===== src/rtl/dds_pkg.sv =====
// Shared constants and the elaboration-time sine table generator for the
// multi-channel DDS.
package dds_pkg;

  localparam logic [1:0] CFG_FREQ  = 2'd0;
  localparam logic [1:0] CFG_PHASE = 2'd1;
  localparam logic [1:0] CFG_STEP  = 2'd2;
  localparam logic [1:0] CFG_LIMIT = 2'd3;

  // Offset-binary full-cycle sine entry k of a 2^lut_aw table, rounded half away from zero.
  function automatic int sine_lut(input int lut_aw, input int out_w, input int k);
    real amp, x;
    amp = real'((1 << (out_w - 1)) - 1);
    x   = amp * $sin(2.0 * 3.14159265358979323846 * real'(k) / real'(1 << lut_aw));
    if (x >= 0.0) return (1 << (out_w - 1)) + $rtoi(x + 0.5);
    else          return (1 << (out_w - 1)) - $rtoi(0.5 - x);
  endfunction

endpackage


===== src/rtl/dds_multi_gen_if.sv =====
// Strobe, config and sample bus between the register block / DAC path and the
// DDS generator.
interface dds_multi_gen_if #(
  parameter int NCH    = 2,
  parameter int ACC_W  = 16,
  parameter int LUT_AW = 7,
  parameter int OUT_W  = 12,
  parameter int CH_W   = (NCH > 1) ? $clog2(NCH) : 1
) ();
  logic                    en;
  logic                    sync_in;
  logic                    cfg_we;
  logic [CH_W-1:0]         cfg_ch;
  logic [1:0]              cfg_sel;
  logic [ACC_W-1:0]        cfg_data;
  logic [NCH*OUT_W-1:0]    out_data;
  logic                    out_valid;
  logic [NCH*LUT_AW-1:0]   phase_mon;

  modport master (
    output en, sync_in, cfg_we, cfg_ch, cfg_sel, cfg_data,
    input  out_data, out_valid, phase_mon
  );
  modport slave (
    input  en, sync_in, cfg_we, cfg_ch, cfg_sel, cfg_data,
    output out_data, out_valid, phase_mon
  );
endinterface


===== src/rtl/dds_interp.sv =====
// One channel's table read (S2) and linear interpolation (S3); the valid
// pipeline lives in the parent and drives the stage loads.
module dds_interp
  import dds_pkg::*;
#(
  parameter int ACC_W  = 16,
  parameter int LUT_AW = 7,
  parameter int OUT_W  = 12
) (
  input  logic              clk,
  input  logic              rst,
  input  logic              ld2,
  input  logic              ld3,
  input  logic [ACC_W-1:0]  p,
  output logic [OUT_W-1:0]  out,
  output logic [LUT_AW-1:0] idx
);
  localparam int FRAC_W = ACC_W - LUT_AW;
  localparam int NENT   = 1 << LUT_AW;
  localparam int PW     = OUT_W + FRAC_W + 2;

  logic [OUT_W-1:0] lut [NENT];
  for (genvar k = 0; k < NENT; k++) begin : g_lut
    localparam logic [OUT_W-1:0] VAL = OUT_W'(sine_lut(LUT_AW, OUT_W, k));
    assign lut[k] = VAL;
  end

  logic [LUT_AW-1:0] i_s1, i_nxt, i_s2;
  logic [OUT_W-1:0]  a_s2, b_s2, out_nxt;
  logic [FRAC_W-1:0] f_s2;
  logic signed [OUT_W:0]  diff;
  logic signed [PW-1:0]   prod;

  assign i_s1  = p[ACC_W-1:FRAC_W];
  assign i_nxt = i_s1 + LUT_AW'(1);   // natural wrap from top entry back to 0

  always_ff @(posedge clk) begin
    if (!rst) begin
      i_s2 <= '0;
      a_s2 <= '0;
      b_s2 <= '0;
      f_s2 <= '0;
    end else if (ld2) begin
      i_s2 <= i_s1;
      a_s2 <= lut[i_s1];
      b_s2 <= lut[i_nxt];
      f_s2 <= p[FRAC_W-1:0];
    end
  end

  // Signed slope times fraction, arithmetic shift floors toward -inf.
  assign diff    = $signed({1'b0, b_s2}) - $signed({1'b0, a_s2});
  assign prod    = PW'(diff) * PW'($signed({1'b0, f_s2}));
  assign out_nxt = a_s2 + OUT_W'(prod >>> FRAC_W);

  always_ff @(posedge clk) begin
    if (!rst) begin
      out <= {1'b1, {(OUT_W-1){1'b0}}};
      idx <= '0;
    end else if (ld3) begin
      out <= out_nxt;
      idx <= i_s2;
    end
  end
endmodule


===== src/rtl/dds_multi_gen.sv =====
// Multi-channel DDS: per-channel phase accumulators with optional linear
// frequency sweep, feeding one interpolating sine stage per channel.
module dds_multi_gen
  import dds_pkg::*;
#(
  parameter int NCH    = 2,
  parameter int ACC_W  = 16,
  parameter int LUT_AW = 7,
  parameter int OUT_W  = 12,
  parameter int CH_W   = (NCH > 1) ? $clog2(NCH) : 1
) (
  input logic             clk,
  input logic             rst,
  dds_multi_gen_if.slave  bus
);
  localparam int STAGES = 3;

  logic [NCH-1:0][ACC_W-1:0]  acc, freq, cur_inc, phase, step, limit, p_s1, sw_inc;
  logic [NCH-1:0][OUT_W-1:0]  out_arr;
  logic [NCH-1:0][LUT_AW-1:0] idx_arr;
  logic [STAGES:1]            vld_pipe;

  for (genvar c = 0; c < NCH; c++) begin : g_ch
    logic [ACC_W:0] nxt;
    assign nxt = {1'b0, cur_inc[c]} + {1'b0, step[c]};
    // Sweep falls back to the base frequency once it would pass the limit.
    assign sw_inc[c] = (step[c] == '0)            ? cur_inc[c] :
                       (nxt > {1'b0, limit[c]})   ? freq[c]    : nxt[ACC_W-1:0];

    dds_interp #(.ACC_W(ACC_W), .LUT_AW(LUT_AW), .OUT_W(OUT_W)) u_interp (
      .clk (clk),
      .rst (rst),
      .ld2 (vld_pipe[1]),
      .ld3 (vld_pipe[2]),
      .p   (p_s1[c]),
      .out (out_arr[c]),
      .idx (idx_arr[c])
    );
  end

  always_ff @(posedge clk) begin
    if (!rst) begin
      acc      <= '0;
      freq     <= '0;
      cur_inc  <= '0;
      phase    <= '0;
      step     <= '0;
      limit    <= '1;
      p_s1     <= '0;
      vld_pipe <= '0;
    end else begin
      vld_pipe <= {vld_pipe[STAGES-1:1], bus.en};
      for (int c = 0; c < NCH; c++) begin
        if (bus.en) begin
          p_s1[c]    <= acc[c] + phase[c];
          acc[c]     <= acc[c] + cur_inc[c];
          cur_inc[c] <= sw_inc[c];
        end
        if (bus.sync_in) begin
          acc[c]     <= '0;
          cur_inc[c] <= freq[c];
        end
        // Late assignment lets a FREQ write win over sweep/sync reloads.
        if (bus.cfg_we && int'(bus.cfg_ch) == c) begin
          case (bus.cfg_sel)
            CFG_FREQ: begin
              freq[c]    <= bus.cfg_data;
              cur_inc[c] <= bus.cfg_data;
            end
            CFG_PHASE: phase[c] <= bus.cfg_data;
            CFG_STEP:  step[c]  <= bus.cfg_data;
            default:   limit[c] <= bus.cfg_data;
          endcase
        end
      end
    end
  end

  assign bus.out_data  = out_arr;
  assign bus.phase_mon = idx_arr;
  assign bus.out_valid = vld_pipe[STAGES];
endmodule


===== src/flat_wrapper.sv =====
// flat-port wrapper written by rule: the top's interface ports become plain ports
module dds_multi_gen_flat import dds_pkg::*;
#(
  parameter int NCH    = 2,
  parameter int ACC_W  = 16,
  parameter int LUT_AW = 7,
  parameter int OUT_W  = 12,
  parameter int CH_W   = (NCH > 1) ? $clog2(NCH) : 1
)
  (clk, rst, bus_en, bus_sync_in, bus_cfg_we, bus_cfg_ch, bus_cfg_sel, bus_cfg_data, bus_out_data, bus_out_valid, bus_phase_mon);
  dds_multi_gen_if #(.NCH(NCH), .ACC_W(ACC_W), .LUT_AW(LUT_AW), .OUT_W(OUT_W), .CH_W(CH_W)) bus_i ();
  input logic clk;
  input logic rst;
  input wire logic [$bits(bus_i.en)-1:0] bus_en;
  input wire logic [$bits(bus_i.sync_in)-1:0] bus_sync_in;
  input wire logic [$bits(bus_i.cfg_we)-1:0] bus_cfg_we;
  input wire logic [$bits(bus_i.cfg_ch)-1:0] bus_cfg_ch;
  input wire logic [$bits(bus_i.cfg_sel)-1:0] bus_cfg_sel;
  input wire logic [$bits(bus_i.cfg_data)-1:0] bus_cfg_data;
  output wire logic [$bits(bus_i.out_data)-1:0] bus_out_data;
  output wire logic [$bits(bus_i.out_valid)-1:0] bus_out_valid;
  output wire logic [$bits(bus_i.phase_mon)-1:0] bus_phase_mon;
  assign bus_i.en = bus_en;
  assign bus_i.sync_in = bus_sync_in;
  assign bus_i.cfg_we = bus_cfg_we;
  assign bus_i.cfg_ch = bus_cfg_ch;
  assign bus_i.cfg_sel = bus_cfg_sel;
  assign bus_i.cfg_data = bus_cfg_data;
  assign bus_out_data = bus_i.out_data;
  assign bus_out_valid = bus_i.out_valid;
  assign bus_phase_mon = bus_i.phase_mon;
  dds_multi_gen #(.NCH(NCH), .ACC_W(ACC_W), .LUT_AW(LUT_AW), .OUT_W(OUT_W), .CH_W(CH_W)) u_core (.clk(clk), .rst(rst), .bus(bus_i));
endmodule

===== config.mk =====
export PLATFORM = ihp-sg13g2
export DESIGN_NAME = dds_multi_gen_flat
export DESIGN_NICKNAME = d
export VERILOG_FILES = /design/src/rtl/dds_pkg.sv /design/src/rtl/dds_multi_gen_if.sv /design/src/rtl/dds_interp.sv /design/src/rtl/dds_multi_gen.sv /design/src/flat_wrapper.sv
export SDC_FILE = /design/constraint.sdc
export NUM_CORES = 2
export LEC_CHECK = 0
export BUFFER_PORTS_ARGS = -buffer_cell sg13g2_buf_1
export CAP_MARGIN = 30
export CORE_ASPECT_RATIO = 0.7
export CORE_MARGIN = 24
export CORE_UTILIZATION = 45
export CTS_CLUSTER_SIZE = 8
export DETAILED_ROUTE_END_ITERATION = 8
export PLACE_DENSITY = 0.67
export SYNTH_ARGS = -nofsm -noshare
export SYNTH_HDL_FRONTEND = slang
export SYNTH_HIERARCHICAL = 1
export SYNTH_SLANG_ARGS = --single-unit

===== constraint.sdc =====
create_clock -name clk -period 7.98 [get_ports clk]
set_input_delay 0.399 -clock clk [delete_from_list [all_inputs] [get_ports clk]]
set_output_delay 0.399 -clock clk [all_outputs]
set_load 0.005 [all_outputs]

==> results by group <==
Status
  – Status: complete, no violations

Clock network
  – H-Tree Depth: 3
  – Clk sinks: 345
  – CTS tree: built
  – CTS buffer count: 53
  – Worst-Skew Late Latency: 310 ps
  – Root buffer cell: buf_16
  – Setup repair bufs after CTS: 0
  – Worst-path clk slew: 30 ps
  – Cts hold-fix bufs: 0
  – Clk buf depth: 3
  – # resized after CTS: 0

Timing
  – Setup TNS: 0 ps
  – Max-fanout violation count: 0
  – Final hold violations: 0
  – Hold WS: 295 ps
  – FMAX: 148 MHz
  – Worst slew pin tran: 1110 ps
  – Setup ws final: 1230 ps
  – RSZ-0062 raised after global routing: no
  – Clock Skews: 16.5 ps
  – Slew Limit Fails: 0
  – Tcrit/Tclk final: 84.6%
  – Crit path time final: 6750 ps
  – Slew headroom: 55.7%
  – Final setup vio count: 0

Placed design
  – Port buffer count: 62
  – Final Wtd Congestion: 0.541
  – Pre-CTS WS: 1440 ps
  – DP HPWL: 166 mm

GRT
  – Gr busiest metal: Metal2
  – Vias in the first global route: 47.1k
  – Congestion Overflow GR: 0
  – Initial antenna violation count: 0
  – Metal3 Use GR: 21.8%
  – Largest net degree at the start of global routing: 9
  – GR Layer Usage Metal2: 22.6%
  – Tot GR Track Use: 11.2%
  – Metal4 usage: 0.124%
  – First-pass GRT wire length: 311 mm

Floorplanning
  – DIE WIDTH: 558 um
  – Taps Inserted: 0
  – I/O pin cnt: 63
  – Row cnt: 93
  – Die H: 405 um
  – Initial Util: 45.7%
  – Core Box Area: 179000 um2
  – Die area: 226000 um2

Setup path
  – Data arrival, critical path: 6920 ps
  – CP max stage delay: 680 ps
  – CP Capture Type: register
  – Crit path launch type: register
  – CP max stage cell: a221oi_1
  – Worst-path fanout max: 8
  – CP dominant cell by count: a221oi_1
  – CP required: 8150 ps
  – Setup CP Type: register to register

Run
  – Max-Cap Viols: 0

Pwr
  – Peak supply drop: 3390 uV
  – Leak: 6240 nW
  – PwrDens: 58.6 nW/um2
  – Tot Pwr: 0.00490 W

Layout
  – Most frequent cells in the layout: nand2_1 (959), o21ai_1 (677), nor2_1 (658)
  – Share of cells above drive strength 1: 1.88%
  – # diodes: 0
  – Core Util, Final: 46.7%
  – Fillers: 11.3k
  – Reg area: 16900 um2
  – Area Overhead vs Synth: 2.16%
  – Most common cell after layout, fill and taps aside: nand2_1
  – Nets: 7250
  – Area occupied by multi-input gates: 56000 um2

Routing
  – DRT iter0 DRCs: 3550
  – Vias per cell: 6.75
  – Wire per inst: 28.3 um
  – Routed Antenna Nets: 0
  – Post-detailed-route DRC marker count: 0
  – DRT Pass-1 Iters: 5
  – Post-Route WL: 205 mm
  – Vias: 48.8k

Synthesis
  – Syn avg cell area: 11.5 um2
  – Synth unique cells: 44
  – Synth warn: 6
  – Main flop type after synthesis: dfrbpq_1
  – Sequential element share of the synthesized area: 20.6%
  – Synth Instances: 7107
  – Post-Syn Area: 81900 um2
  – Yosys reg bits: 345

Min path
  – Worst hold path class: register to register
[cells in the mapped netlist, types with 8 or more instances]
library cell	n	area, um2
nand2_1	959	6960
o21ai_1	677	6140
buf_1	671	4870
nor2_1	658	4780
a21oi_1	650	5900
xnor2_1	426	6180
dfrbpq_1	345	16900
nand3_1	305	2770
nor3_1	206	1870
a22oi_1	193	2090
inv_1	188	1020
and2_1	180	1630
nand2b_1	174	1580
a221oi_1	161	2340
xor2_1	155	2250
a21o_1	134	1700
buf_2	133	1210
nand4_1	123	1340
mux2_1	110	2000
nor2b_1	108	980
or2_1	93	844
buf_4	66	958
nor4_1	66	719
or3_1	62	787
and3_1	49	622
buf_8	35	826
and4_1	34	494
or4_1	33	479
nand3b_1	30	381
a21oi_2	21	305
nor4_2	13	283
nand2_2	8	87.1
nor2_2	8	87.1
[metal layers]
layer	share of wire [%]	wire, um	up-vias
Metal5	0.88	1800	-
Metal2	43	87200	22500
Metal1	-	-	24300
Metal3	52	107000	1902
Metal4	4.3	8860	134
[kinds of logic (layout without fill, tap and decap cells)]
kind of cell	after synthesis	in the layout	share of synthesized area, %
mux	113	113	2.53
simple gates	3130	3130	33.0
flops	345	345	20.6
compound gates	1839	1839	22.6
other cells	3	345	0.0266
xor+xnor	581	581	10.3
buf+inv	1096	877	10.9
[worst paths after layout]
kind | startpoint | end | slack [ps] | cells after the start
max reg2reg | u_core/g_ch[1].u_interp/a_s2[1] | u_core/g_ch[1].u_interp/out[11] | 1230 | 33
min reg2reg | u_core/g_ch[0].u_interp/i_s2[6] | u_core/g_ch[0].u_interp/idx[6] | 300 | 2
max | u_core/g_ch[1].u_interp/a_s2[1] | u_core/g_ch[1].u_interp/out[11] | 1230 | 33
min | u_core/g_ch[0].u_interp/i_s2[6] | u_core/g_ch[0].u_interp/idx[6] | 300 | 2
[layout make-up]
type                            instances  area share (%)
Inverter                              190            1.24
Multi-Input combinational cell       5663            67.0
Clock inverter                          1         0.00651
Tie cell                              345            2.99
Clock buffer                           58            3.15
Timing Repair Buffer                  628            5.45
Sequential cell                       345            20.2
[through the flow]
step	instance area (um2)	instances
after floorplan	84400	7449
after CTS	83600	7230
after detailed placement	81000	7171
after global routing	83600	7230
final	83600	7230
after global placement	81000	7171
[registers in the layout, summed over array words and instances (netlist names)]
register / cells
u_core/freq: 32
u_core/p_s1: 32
u_core/limit: 32
u_core/acc: 32
u_core/g_ch.u_interp/f_s2: 18
u_core/g_ch.u_interp/b_s2: 24
u_core/g_ch.u_interp/a_s2: 24
u_core/cur_inc: 32
u_core/g_ch.u_interp/out: 24
u_core/g_ch.u_interp/i_s2: 14
u_core/phase: 32
u_core/vld_pipe: 3
u_core/step: 32
u_core/g_ch.u_interp/idx: 14
[critical path, delay by kind of cell, from the launching register on]
kind / cells / cell delay, ps
mux: 1 / 220
buf+inv: 1 / 190
simple gates: 6 / 970
compound gates: 19 / 3980
xor+xnor: 6 / 960
flops: 1 / 280
[report_power, final]
part	internal (W)	switching, W
logic	0.000257	0.000578
registers	0.00238	0.0000463
clock network	0.00106	0.000572
total	0.00370	0.00120
Note: power is estimated with default switching activity, not from simulation.
